==> config.mk <==
export PLATFORM = asap7
export DESIGN_NAME = prewish_mask_player
export DESIGN_NICKNAME = d
export VERILOG_FILES = /design/src/rtl/prewish_mask_player.sv
export SDC_FILE = /design/constraint.sdc
export NUM_CORES = 1
export LEC_CHECK = 0
export ABC_AREA = 1
export BUFFER_PORTS_ARGS = -buffer_cell BUFx2_ASAP7_75t_R
export CORE_ASPECT_RATIO = 0.7
export CORE_UTILIZATION = 35
export CORNER = TC
export DETAILED_ROUTE_END_ITERATION = 8
export PLACE_DENSITY_LB_ADDON = 0.12
export SETUP_SLACK_MARGIN = 2.0
export SYNTH_ARGS = -nofsm -noshare
export SYNTH_HDL_FRONTEND = slang
export SYNTH_SLANG_ARGS = --single-unit
==> constraint.sdc <==
# times in ps, capacitances in fF
create_clock -name CLK_I -period 390 [get_ports CLK_I]
set_clock_uncertainty 5 [all_clocks]
set_input_delay 58.5 -clock CLK_I [delete_from_list [all_inputs] [get_ports CLK_I]]
set_output_delay 58.5 -clock CLK_I [all_outputs]
set_load 1 [all_outputs]
==> src/rtl/prewish_mask_player.sv <==
// prewish_mask_player: strobe-fed mask FIFO that plays 8-bit blink masks MSB-first on one LED
module prewish_mask_player #(
  parameter int SYSCLK_DIV_BITS = 21,
  parameter int FIFO_AW = 2
) (
  input  logic               CLK_I,
  input  logic               RST_I,
  input  logic               STB_I,
  input  logic [7:0]         DAT_I,
  output logic               ACK_O,
  output logic               o_ovf,
  output logic [FIFO_AW:0]   o_level,
  output logic               o_busy,
  output logic               o_led,
  output logic               o_alive
);
  localparam int DEPTH = 2**FIFO_AW;
  localparam logic [FIFO_AW:0] FULL_LEVEL = DEPTH[FIFO_AW:0];
  typedef enum logic [1:0] {IDLE, LOAD, PLAY} state_t;
  state_t r_state, w_next;
  logic [7:0] r_mem [DEPTH];
  logic [FIFO_AW-1:0] r_wptr, r_rptr;
  logic [FIFO_AW:0] r_level;
  logic r_stb_last, r_ack, r_ovf;
  logic [7:0] r_shreg, r_held;
  logic [2:0] r_bitcnt;
  logic [SYSCLK_DIV_BITS-1:0] r_timer;
  logic w_edge, w_full, w_push, w_pop, w_has, w_tick, w_last;
  assign w_edge = STB_I & ~r_stb_last;
  assign w_full = r_level == FULL_LEVEL;
  assign w_push = w_edge & ~w_full;
  assign w_pop = r_state == LOAD;
  assign w_has = r_level != '0;
  assign w_tick = &r_timer;
  assign w_last = r_bitcnt == 3'd7;
  assign ACK_O = r_ack;
  assign o_ovf = r_ovf;
  assign o_level = r_level;
  assign o_busy = r_state != IDLE;
  assign o_led = (r_state == PLAY) & r_shreg[7];
  assign o_alive = r_timer[SYSCLK_DIV_BITS-1];
  // Mask storage; contents are don't-care until written, so no reset.
  always_ff @(posedge CLK_I) begin
    if (w_push) r_mem[r_wptr] <= DAT_I;
  end
  // Strobe edge detect, FIFO pointers/level and the one-cycle accept/drop pulses.
  always_ff @(posedge CLK_I or negedge RST_I) begin
    if (!RST_I) begin
      r_stb_last <= 1'b0;
      r_ack <= 1'b0;
      r_ovf <= 1'b0;
      r_wptr <= '0;
      r_rptr <= '0;
      r_level <= '0;
    end else begin
      r_stb_last <= STB_I;
      r_ack <= w_push;
      r_ovf <= w_edge & w_full;
      r_wptr <= r_wptr + FIFO_AW'(w_push);
      r_rptr <= r_rptr + FIFO_AW'(w_pop);
      r_level <= r_level + (FIFO_AW+1)'(w_push) - (FIFO_AW+1)'(w_pop);
    end
  end
  // Player state register.
  always_ff @(posedge CLK_I or negedge RST_I) begin
    if (!RST_I) r_state <= IDLE;
    else r_state <= w_next;
  end
  // Next state: only a finished mask with a newer one queued leaves PLAY.
  always_comb begin
    w_next = PLAY;
    w_next = (r_state == IDLE) ? (w_has ? LOAD : IDLE) :
             (r_state == LOAD) ? PLAY :
             (w_tick && w_last && w_has) ? LOAD : PLAY;
  end
  // Bit timer and shifter; the held copy lets a mask repeat without a gap.
  always_ff @(posedge CLK_I or negedge RST_I) begin
    if (!RST_I) begin
      r_shreg <= '0;
      r_held <= '0;
      r_bitcnt <= '0;
      r_timer <= '0;
    end else if (r_state == LOAD) begin
      r_shreg <= r_mem[r_rptr];
      r_held <= r_mem[r_rptr];
      r_bitcnt <= '0;
      r_timer <= '0;
    end else if (r_state == PLAY) begin
      r_timer <= r_timer + 1'b1;
      if (w_tick) begin
        r_shreg <= w_last ? r_held : {r_shreg[6:0], 1'b0};
        r_bitcnt <= w_last ? 3'd0 : r_bitcnt + 3'd1;
      end
    end
  end
endmodule

; ---- Word-level counts from Yosys, hierarchy flattened
; Memory sizes are Yosys's and may differ from the RTL's.
; Index checks and enable logic that the tools add are counted.
[word_totals]
reg_bits = 52
latch_bits = 0
ram_bits = 32
romBits = 0
mem_count = 1
[mem_list]
columns = memory, words, width, read_ports, rd_clocked_by_memory_dff, wr, line_no
row1 = r_mem, 4, 8, 1, 0, 1, 21  ; logic [7:0] r_mem [DEPTH];
[classes]
n_addsub = 6
mul = 0
div_mod_pow = 0
order_cmp = 0
eq_ne = 4
n_shift = 0
n_mux = 16
n_bitwise = 6
n_reduce_logical = 9
[ops]
columns = operator, n
row1 = 2-to-1 mux 21 bit, 2
row2 = 2-to-1 mux 8 bit, 4
row3 = adder 21 x 1 -> 21 bit (second input constant), 1
row4 = AND reduction 21 bit, 1
row5 = 2-to-1 mux 3 bit, 4
row6 = equality test 3 bit (second input constant), 2
row7 = 2-to-1 mux 2 bit, 3
row8 = nonzero test 2 bit, 3
row9 = adder 2 x 1 -> 2 bit, 2
row10 = bitwise AND 1 bit, 4
row11 = adder 3 x 1 -> 3 bit, 1
row12 = adder 3 x 1 -> 3 bit (second input constant), 1
row13 = 2-to-1 mux 1 bit, 3
row14 = nonzero test 3 bit, 1
row15 = subtractor 3 x 1 -> 3 bit, 1
row16 = equality test 2 x 1 -> 1 bit (second input constant), 1
row17 = equality test 2 bit (second input constant), 1
row18 = logical AND 1 bit, 2
row19 = zero test 2 bit, 1
row20 = inverter 1 bit, 2
row21 = AND reduction 2 bit, 1

; ---- Depth between registers and ports, before layout
; Gate-level depths: netlist of the first run.
[logic_depth]
ltp_word = 6
depth_mapped = 10
depth_no_buf = 9

; ---- Least setup slack after synthesis of the first run
; No wires, ideal clock.
[synth_timing]
path_kind = reg-to-reg
start = register r_state[1]
end = register r_level[2] (netlist: o_level[2])
setup_ps = 8.6
arrival_time_ps = 277.6
slack_ps = 98.8
stages_incl_launch_ff = 9
period_less_slack_ps = 291.2
path_cell_list = DFFASRHQNx1 -> BUFx6f -> INVx2 -> NOR2x1 -> BUFx3 -> BUFx2 -> AND2x2 -> FAx1 -> XNOR2x2
[synth_via]
elab_chain_cells = 2
[synth_rtl]
columns = item, line_no
row1 = start: declaration, 20  ; state_t r_state, w_next;
row2 = start signal: assignment, 67  ; else r_state <= w_next;
row3 = equality test 2 x 1 -> 1 bit, 32  ; assign w_pop = r_state == LOAD;
row4 = subtractor 3 x 1 -> 3 bit, 61  ; r_level <= r_level + (FIFO_AW+1)'(w_push) - (FIFO_AW+1)'(w_pop);
row5 = end signal: assignment, 61
row6 = end: declaration, 23  ; logic [FIFO_AW:0] r_level;
; Every way passes these cells.
; A chain may end at the register's enable or synchronous reset.

; ---- Worst setup path in the final report of the first run
[layout_timing]
start = register r_state[0]
end = output port o_led
[layout_via]
elab_chain_cells = 2
[layout_rtl]
columns = item, line_no
row1 = equality test 2 bit, 40  ; assign o_led = (r_state == PLAY) & r_shreg[7];
row2 = bitwise AND 1 bit, 40
row3 = end: declaration, 14  ; output logic o_led,
; Every way passes these cells.

==> Flow_metrics.wiki, run 1 <==
{| class="wikitable"
! Metric !! Value
|-
| Run status || finished clean
|-
| # placed instances || 608
|-
| Post-synthesis average cell area || 0.141 sq um
|-
| Maximum number of pins on one net before global-route repair || 41
|-
| Count of max-cap constraint violations || 0
|-
| M4 routed WL || just under 60 um
|-
| Share of the synthesized area in the top cell type || 30.1%
|-
| Number of instances in the synthesized netlist || 464
|-
| Required time of the critical path || 327 ps
|-
| Number of library cell types mapped by synthesis || 36
|-
| Post-synthesis register bit count || 84
|-
| Vert. Die Dim || 13.5 um
|-
| Wire length per cell after detailed routing || 1.86 um
|-
| DR pass1 iterations || 3
|-
| Clock transition at path regs || 29 ps
|-
| Period utilization || 80.7%
|-
| DP Wirelength || between 800 and 900 um
|-
| Net Switching || 235 uW
|-
| Top-Level Pins || 19
|-
| Slew at the pin closest to its max-slew limit || 145 ps
|-
| Worst-path cell chain || NAND2x2, NOR2x1, BUFx2
|-
| Post-detailed-route via-to-cell ratio || ~6.6
|-
| Number of violations reported at the end of detailed-routing iteration 0 || 82
|-
| Warnings, synthesis || 1
|-
| Most frequent standard cell in the layout excluding fill and tap cells || NAND2x1
|-
| Path class of the lowest-slack min-delay path || in -> reg
|-
| Area delta synth->final || 11.1%
|-
| TritonCTS clock tree || done
|-
| Logic gate share of total power || 27.9%
|-
| Routability Congestion || 0.533
|-
| Count of final hold-check violations || 0
|-
| Via count of the routed design || 4121
|-
| Wire length of the first global-routing pass || 1880 um
|-
| Portion of the post-synthesis area used by sequential elements || between 40% and 50%
|-
| Number of post-CTS setup repair buffers || 0
|-
| Sum of overflow across all layers after global routing || 0
|-
| Total DRC errors in the routed layout || 0
|-
| Netlist Area Pre-Place || 65.6 sq um
|-
| Time the worst path needs with I/O delays and setup || 315 ps
|-
| Top cells by area in the synthesized netlist || DFFASRHQNx1 (30%), DFFHQNx1 (14%), NAND2x1 (12%), OAI21x1 (6.4%), AO21x1 (6.3%)
|-
| Floorplan Core Area || 185 sq um
|-
| Number of nets in the finished design || 551
|-
| Category of the worst setup path capture point || output pin
|-
| Cell row count || 42
|-
| Total CTS buffers || 9
|-
| Final std cell area, no fill || about 73 sq um
|-
| TritonCTS Sinks || 84
|-
| Cell type with the highest aggregate area in the netlist || DFFASRHQNx1
|-
| Highest cell delay on the worst timing path || about 89 ps
|-
| Final critical-path setup slack || 75.3 ps
|-
| Max-slew violations || 0
|-
| Post-Place Worst Slack || 78.9 ps
|-
| Total negative slack || 0 ps
|-
| M3 wire len || slightly above 500 um
|-
| Data arrival time of the critical path || 251 ps
|-
| Post-Place Cell Area || 70.7 sq um
|-
| Peak clock frequency supported by timing || 3.18 GHz
|-
| M2 wire length || between 500 and 600 um
|-
| Leakage power summed over all cells || 0.0588 uW
|-
| Most used cells in the layout excluding fill and tap cells || NAND2x1 (87), DFFASRHQNx1 (52), TIEHIx1 (52)
|-
| Max-slew headroom at the worst pin || 54.8%
|-
| Deepest level of the CTS H-tree || 3
|-
| Maximum clock path buffer count || 2
|-
| Total power density per cell area || 10100 nW/um^2
|-
| Combined global-route utilization of all metal layers || 5.97%
|-
| Post-Route WL || between 1000 and 1500 um
|-
| Total of cells resized after clock tree synthesis || 0
|-
| Fill cells || 945
|-
| Master cell of the clock root buffer || BUFx4
|-
| Category of the critical setup timing path || reg -> out
|-
| Post-CTS Hold Fix Bufs || 4
|-
| RSZ-0062 raised after global routing || no
|-
| Number of global-route vias before repair || ~3700
|-
| Kind of launch point of the worst setup path || flip-flop
|-
| Fraction of final layout cells sized beyond drive strength 1 || 22.4%
|-
| # setup viols final || 0
|-
| Internal portion of total power || 500 uW
|-
| DRT antenna net count || 0
|-
| Antenna cell count || 0
|-
| Total die area || about 250 sq um
|-
| Max FO, Critical Path || 9
|-
| Final instance count without filler cells || 628
|-
| Clock group share of total power || 23.3%
|-
| Sw Share || 31.9%
|-
| IR drop worst, VDD || roughly 6 mV
|-
| Reg power frac || 48.8%
|-
| Chip width || 18.4 um
|-
| I/O Buffers || 18
|-
| Core occupancy in the finished layout || about two fifths
|-
| Worst-skew pair later-pin latency || 66 ps
|-
| Slowest stage cell, crit path || DFFASRHQNx1
|-
| Initial core utilization || 35.5%
|}
-- area by class of cell --
| cell class | instances | area (sq um) | area share [%] |
|---|---|---|---|
| Inverter | 42 | 2.01 | 2.76 |
| Clock buffer | 11 | 1.43 | 1.96 |
| Sequential cell | 84 | 29.0 | 39.9 |
| Tie cell | 52 | 2.27 | 3.12 |
| Multi-Input combinational cell | 319 | 32.8 | 45.1 |
| Clock inverter | 5 | 0.423 | 0.580 |
| Tap cell | 84 | 2.45 | 3.36 |
| Timing Repair Buffer | 31 | 2.39 | 3.28 |
-- power by group through the flow --
stage,clock network (uW),registers [uW],logic (uW)
after floorplan,0,363,179
after global placement,0,367,204
after detailed placement,0,368,204
after CTS,176,359,206
after global routing,183,362,215
final,171,359,205
-- stage by stage --
step                      hold slack [ps]  power, uW
after CTS                            3.75        741
after detailed placement             51.6        572
after global routing                0.733        761
after floorplan                      32.3        542
final                                6.91        735
after global placement               51.0        571
-- logic make-up (layout without fill, tap and decap cells) --
group,after synthesis,after routing,synth area share (%)
DFF,84,84,44.3
adders and majority gates,1,1,0.311
other,1,52,0.0667
AOI/OAI and AO/OA,140,140,22.3
and+or+nand+nor,169,169,25.2
xor gates and xnor gates,9,9,2.20
buffers and inverters,60,89,5.60
-- registers in the layout, indices dropped and copies added (netlist names), 2 cells and up --
name and cells:
r_mem 32, r_timer 21, r_held 8, r_shreg 8, o_level 3, r_bitcnt 3, r_rptr 2, r_state 2
r_wptr 2
-- worst max-delay path, delay by kind of cell, from the launching register on --
family | cells | cell delay [ps]
flops | 1 | 89
simple gates | 2 | 70
buf+inv | 1 | 23
-- per-layer routing --
| layer | vias to the layer above | share of wire (%) | global-route usage (%) |
|---|---|---|---|
| M4 | 23 | 5.0 | 1.89 |
| M7 | - | 0 | 0 |
| M5 | 0 | 1.7 | 1.47 |
| M1 | 1600 | - | - |
| M6 | 0 | 0 | 0 |
| M2 | 2371 | 50 | 15.5 |
| M3 | 127 | 44 | 10.5 |
-- path summary, 6_finish.rpt --
path	startpoint	endpoint	slack [ps]	depth (start not counted)
worst min register to register	r_held[6]	r_held[6]	50	1
worst max-delay path	r_state[0]	o_led	75	3
worst max register to register	r_state[0]	r_shreg[3]	77	6
max in group asynchronous	RST_I	r_held[0]	265	4
min in group asynchronous	RST_I	r_timer[2]	16	3
worst min-delay path	STB_I	r_stb_last	7	2
-- synth_stat cells --
library cell  count
INVx2             4
AO32x1            1
AND5x1            1
OAI21x1          36
OR2x2             2
NAND2x2           7
OA21x2           30
XOR2x2            8
OA22x2            1
AND2x4            2
AOI21x1          22
NAND3x2           1
INVx4             2
OR3x1             4
AO21x1           47
BUFx2            10
NAND2x1          87
INVx3             1
BUFx3             4
AND4x1            1
NAND3x1           6
AOI22x1           1
XNOR2x2           1
DFFASRHQNx1      52
INVx1            35
AND2x2            8
BUFx6f            4
NOR2x1           34
TIEHIx1           1
AOI211x1          1
NOR3x1            2
OA211x2           1
FAx1              1
DFFHQNx1         32
AND3x1            7
NOR2x2            7
(Power assumes the default switching activity.)
==> run 2, diff against run 1 <==
- clock period: 390 -> 255 ps (I/O delays scaled with it)
==> run 2 against run 1 <==
The flow now finishes with violations (setup timing). Global-route usage rose by 0.45 points. Critical endpoint unchanged. Combinational power increased by 72%. Non-clock buffer count up 96. Final cell count increased by 15%. Via count up 8.0%. Utilization is 6.8 points higher. Clock-buffer cell count increased by 2. Worst hold slack improved by 0.48 ps. Critical path type unchanged. Highest routed layer unchanged. Routed wire length grew 8.7%.
==> Flow_metrics.wiki, run 2 (synthesis results as in run 1) <==
{| class="wikitable"
! Metric !! Value
|-
| Run status || finished, violations left
|-
| Failing checks || setup timing
|-
| Maximum clock path buffer count || 2
|-
| TritonCTS clock tree || done
|-
| Category of the worst setup path capture point || output pin
|-
| Core occupancy in the finished layout || 46.2%
|-
| # setup viols final || 35
|-
| I/O Buffers || 18
|-
| # placed instances || 671
|-
| Final instance count without filler cells || 724
|-
| RSZ-0062 raised after global routing || yes
|-
| Required time of the critical path || about 210 ps
|-
| Master cell of the clock root buffer || BUFx4
|-
| Slew at the pin closest to its max-slew limit || 89.9 ps
|-
| Top-Level Pins || 19
|-
| Number of nets in the finished design || 647
|-
| Max-slew violations || 0
|-
| Total DRC errors in the routed layout || 0
|-
| M2 wire length || between 600 and 700 um
|-
| Sum of overflow across all layers after global routing || 0
|-
| Floorplan Core Area || 185 sq um
|-
| Area delta synth->final || 30.3%
|-
| Leakage power summed over all cells || 0.0872 uW
|-
| DP Wirelength || 889 um
|-
| M4 routed WL || roughly 71 um
|-
| DR pass1 iterations || 3
|-
| Combined global-route utilization of all metal layers || 6.42%
|-
| Worst-skew pair later-pin latency || 66 ps
|-
| Maximum number of pins on one net before global-route repair || 40
|-
| Flip-flop count of the largest register after layout || 32
|-
| Total CTS buffers || 9
|-
| Fraction of final layout cells sized beyond drive strength 1 || 38.0%
|-
| Kind of launch point of the worst setup path || flip-flop
|-
| Cell row count || 42
|-
| Max FO, Critical Path || 3
|-
| Wire length per cell after detailed routing || roughly 1.8 um
|-
| Largest registers ranked by flip-flop count || r_mem x32, r_timer x21
|-
| Routability Congestion || 0.529
|-
| Clock transition at path regs || 27 ps
|-
| Most frequent standard cell in the layout excluding fill and tap cells || NAND2x1
|-
| Number of violations reported at the end of detailed-routing iteration 0 || between 40 and 50
|-
| Category of the critical setup timing path || reg -> out
|-
| DRT antenna net count || 0
|-
| Time the worst path needs with I/O delays and setup || approximately 270 ps
|-
| Most used cells in the layout excluding fill and tap cells || NAND2x1 (75), BUFx3 (67), DFFASRHQNx1 (52), TIEHIx1 (52), AO21x1 (47)
|-
| Total die area || around 250 sq um
|-
| Path class of the lowest-slack min-delay path || in -> reg
|-
| TritonCTS Sinks || 84
|-
| Period utilization || 107%
|-
| Wire length of the first global-routing pass || 2030 um
|-
| Overall power of the completed layout || approximately 1200 uW
|-
| Vert. Die Dim || ~13 um
|-
| Count of final hold-check violations || 0
|-
| Total power density per cell area || 14100 nW/um^2
|-
| Largest register by flop count || r_mem
|-
| Count of max-cap constraint violations || 0
|-
| Post-detailed-route via-to-cell ratio || 6.15
|-
| Final critical-path setup slack || -16.7 ps
|-
| Peak clock frequency supported by timing || 3.68 GHz
|-
| Number of global-route vias before repair || 4185
|-
| M3 wire len || approximately 560 um
|-
| Final std cell area, no fill || between 80 and 90 sq um
|-
| Max-slew headroom at the worst pin || 71.9%
|-
| IR drop worst, VDD || about 8.6 mV
|-
| Post-Place Worst Slack || -23.4 ps
|-
| Initial core utilization || 35.5%
|-
| Post-Place Cell Area || 77.2 sq um
|-
| Antenna cell count || 0
|-
| Data arrival time of the critical path || 228 ps
|-
| Post-Route WL || 1270 um
|-
| Via count of the routed design || ~4400
|-
| Deepest level of the CTS H-tree || 3
|-
| Chip width || between 15 and 20 um
|}
## run 2: cell type report
type	instances	area, sq um
clock buffer	13	2.03
fill	950	99.5
timing repair buffer	127	12.9
clock inverter	3	0.248
tap	84	2.45
multi-input combinational	319	34.3
sequential	84	29.0
inverter	42	2.17
tie	52	2.27
## run 2: final timing paths
path                             from          end  slack, ps  cells after the start
min in group asynchronous       RST_I   r_timer[7]         10                      4
min                             STB_I   r_stb_last          7                      3
max                        r_state[1]        o_led        -17                      5
min reg2reg                 r_held[4]    r_held[4]         50                      1
max reg2reg                r_state[1]  r_timer[18]        -17                      9
max in group asynchronous       RST_I  r_timer[11]        195                      4
## run 2: stage by stage
| step | hold WS [ps] | setup TNS, ps |
|---|---|---|
| after global routing | 3.97 | -711 |
| after floorplan | 12.1 | -433 |
| after global placement | 44.2 | -96.9 |
| final | 7.39 | -297 |
| after CTS | 0.250 | -342 |
| after detailed placement | 44.8 | -130 |
## run 2: routing by layer
layer	share of wire (%)	track usage (%)
M2	49	16.5
M3	44	11.7
M4	5.6	1.99
M5	1.4	1.35
M6	0	0
M7	0	0
## run 2: worst max-delay path: stages (launching register included)
cell         delay (ps)
DFFASRHQNx1          76
INVx5                15
NAND2x2              19
BUFx6f               22
NOR2x2                8
BUFx3                20
## run 2: where the power goes
part	switching [uW]	internal, uW
sequential	64.3	483
clock	141	161
combinational	158	194
total	364	838
## run 2: timing repair
action | CTS | global route
gates cloned | 1 | 2
endpoints found under the setup margin | 37 | 68
hold buffers | 12 | 1
endpoints found under the hold margin | 47 | 6
setup buffers | 10 | 14
gates resized for setup | 11 | 46
pin swaps | 16 | 30
==> run 3, diff against run 2 <==
- ABC_AREA: 1 -> unset
- CORE_UTILIZATION: 35 -> 55
==> run 3 against run 2 <==
Flip-flop and latch count did not move. Combinational power rose by 110%. Sequential share of layout area rose by 4.1 points. Power rose by 41%. Setup slack got worse by 33 ps. First-iteration DRC count rose by 94%. The run still ends with setup timing unresolved.
==> Flow_metrics.wiki, run 3 <==
{| class="wikitable"
! Metric !! Value
|-
| Cell row count || 32
|-
| Worst Min Path Start || STB_I
|-
| Share of the synthesized area in the top cell type || 32.4%
|-
| Top post-synthesis cells by count || INVx1 (65), AO21x1 (60), DFFASRHQNx1 (52)
|-
| Deepest level of the CTS H-tree || 3
|-
| Worst reg2reg path depth || 5
|-
| DR pass1 iterations || 3
|-
| Area delta synth->final || 25.5%
|-
| Fill cells || 561
|-
| Total DRC errors in the routed layout || 0
|-
| Maximum number of pins on one net before global-route repair || 21
|-
| Period utilization || 119%
|-
| Sequential cell area || 29.0 sq um
|-
| Largest registers ranked by flip-flop count || r_mem x32, r_timer x21
|-
| Total die area || 157 sq um
|-
| Initial core utilization || 56.2%
|-
| Netlist Area Pre-Place || 60.8 sq um
|-
| Wire length of the first global-routing pass || roughly 1900 um
|-
| Run status || finished, violations left
|-
| Largest register by flop count || r_mem
|-
| Path class of the lowest-slack min-delay path || in -> reg
|-
| Max FO, Critical Path || 7
|-
| Dominant delay contributor by cell family on the critical path || simple AND/OR/NAND/NOR gates
|-
| Peak clock frequency supported by timing || 3.28 GHz
|-
| Core occupancy in the finished layout || a little over two thirds
|-
| Antenna cell count || 0
|-
| Hold path cells || 3
|-
| WP buf/inv || 0
|-
| Worst-skew pair later-pin latency || ~65 ps
|-
| Routability Congestion || 0.574
|-
| RSZ-0062 raised after global routing || yes
|-
| Chip width || 14.6 um
|-
| Required time of the critical path || 298 ps
|-
| Most common cell in the netlist || INVx1
|-
| End of the worst hold path || r_stb_last
|-
| Maximum clock path buffer count || 2
|-
| Most frequent standard cell in the layout excluding fill and tap cells || BUFx3
|-
| Number of instances in the synthesized netlist || roughly 450
|-
| Final critical-path setup slack || -49.7 ps
|-
| Number of library cell types mapped by synthesis || 31
|-
| I/O Buffers || 18
|-
| Synth async-reset ratio || 61.9%
|-
| Master cell of the clock root buffer || BUFx4
|-
| DRT antenna net count || 0
|-
| Vert. Die Dim || between 10 and 15 um
|-
| Worst-case register-to-register setup slack || -50 ps
|-
| Number of global-route vias before repair || ~4100
|-
| Cell type with the highest aggregate area in the netlist || DFFASRHQNx1
|-
| Overall power of the completed layout || 1700 uW
|-
| Slew at the pin closest to its max-slew limit || approximately 90 ps
|-
| Wire length per cell after detailed routing || 1.73 um
|-
| Worst-path cell chain || OR4x1, OR5x2, OR5x1, NAND2x1, AO32x2
|-
| Crit Reg-Reg Endpoint || r_shreg[0]
|-
| Category of the critical setup timing path || reg -> reg
|-
| Kind of launch point of the worst setup path || flip-flop
|-
| Count of max-cap constraint violations || 0
|-
| Count of final hold-check violations || 0
|-
| Leakage power summed over all cells || 0.0671 uW
|-
| Number of nets in the finished design || 613
|-
| Data arrival time of the critical path || roughly 350 ps
|-
| Failing checks || setup timing
|-
| Max-slew headroom at the worst pin || ~72%
|-
| Max-slew violations || 0
|-
| Top cells by area in the synthesized netlist || DFFASRHQNx1 (32%), DFFHQNx1 (15%), AO21x1 (8.6%), NAND2x1 (5.2%), INVx1 (4.7%)
|-
| Area of the multi-input gates || 27.3 sq um
|-
| Number of violations reported at the end of detailed-routing iteration 0 || 95
|-
| Portion of the post-synthesis area used by sequential elements || between 40% and 50%
|-
| Clock transition at path regs || 25 ps
|-
| Highest cell delay on the worst timing path || 74 ps
|-
| Total CTS buffers || 9
|-
| Category of the worst setup path capture point || flip-flop
|-
| Post-synthesis register bit count || 84
|-
| Time the worst path needs with I/O delays and setup || 305 ps
|-
| Top-Level Pins || 19
|-
| Flip-flop count of the largest register after layout || 32
|-
| Post-detailed-route via-to-cell ratio || 6.78
|-
| Post-Route WL || 1160 um
|-
| Combined global-route utilization of all metal layers || around a tenth
|-
| Via count of the routed design || 4543
|-
| Total power density per cell area || 22200 nW/um^2
|-
| TritonCTS Sinks || 84
|-
| Sum of overflow across all layers after global routing || 0
|-
| Slowest stage cell, crit path || OR5x2
|-
| Fraction of final layout cells sized beyond drive strength 1 || 36.5%
|-
| Warnings, synthesis || 1
|-
| # setup viols final || 32
|-
| Post-synthesis average cell area || 0.136 sq um
|-
| DP Wirelength || a little over 800 um
|-
| Most used cells in the layout excluding fill and tap cells || BUFx3 (67), AO21x1 (60), INVx1 (59)
|-
| TritonCTS clock tree || done
|-
| Top_reg_cell synth || DFFASRHQNx1
|-
| Reg2Reg Launch Point || r_timer[5]
|-
| Floorplan Core Area || 108 sq um
|-
| IR drop worst, VDD || 5.85 mV
|}
## run 3: layout make-up
type | count | share of cell area [%]
tie cells | 52 | 2.98
well taps | 64 | 2.45
multi-input cells | 273 | 35.8
repair buffers | 116 | 14.3
clock buffers | 12 | 2.18
flip-flops and latches | 84 | 38.1
inverters | 65 | 3.86
clock inverters | 4 | 0.439
## run 3: worst max path at each step
stage / to / startpoint / cells past startpoint / slack (ps)
4_1_cts: r_timer[19] / r_timer[12] / 6 / -51
5_1_grt: r_shreg[0] / r_timer[7] / 5 / -56
3_5_place_dp: r_timer[19] / r_timer[10] / 6 / -76
6_report: r_shreg[0] / r_timer[5] / 5 / -50
2_1_floorplan: r_shreg[3] / r_timer[4] / 8 / -66
3_3_place_gp: r_timer[19] / r_timer[10] / 6 / -72
## run 3: logic make-up (layout without fill, tap and decap cells)
group                      after synthesis  in the layout  synth area share, %
and+or+nand+nor                        146            146                 22.3
AOI/OAI and AO/OA                      117            118                 19.0
buffers and inverters                   91            197                 8.42
DFF                                     84             84                 47.8
xor gates and xnor gates                 8              8                 2.11
adders and majority gates                1              1                0.336
other                                    1             52               0.0719
## run 3: stage by stage
stage | std cells | instance area (sq um) | setup TNS [ps] | hold WS [ps] | setup WS (ps)
2_1_floorplan | 499 | 63.4 | -1035 | 12.1 | -66.4
3_3_place_gp | 620 | 70.1 | -1358 | 39.7 | -72.2
3_5_place_dp | 620 | 70.1 | -1428 | 40.1 | -75.8
4_1_cts | 669 | 76.0 | -965 | 0.256 | -50.5
5_1_grt | 670 | 76.3 | -1172 | 0.180 | -56.3
6_report | 670 | 76.3 | -999 | 3.54 | -49.7
## run 3: worst reg2reg max path, stage delays in order, from the launching register on
cell         delay (ps)
DFFASRHQNx1          64
OR4x1                45
OR5x2                74
OR5x1                54
NAND2x1              18
AO32x2               29
## run 3: report_power, final
group	switching, uW	internal, uW	total [uW]
clock network	138	133	271
registers	90.9	584	675
logic	335	414	749
## run 3: what timing repair did
item                                   CTS  global route
endpoints found under the hold margin   34             2
setup endpoints to repair               40            49
setup buffers                           20             1
resized for setup                       27             9
cloned                                   1             0
hold buffers                            12             1
pin swaps                               28            34
## run 3: routing by layer
layer | part of all wire (%) | wire (um) | GRT usage [%]
M4 | 11 | 125 | 3.28
M5 | 0.95 | 11 | 1.41
M2 | 41 | 481 | 24.1
M6 | 0 | 0 | 0
M7 | 0 | 0 | 0
M3 | 47 | 541 | 18.0
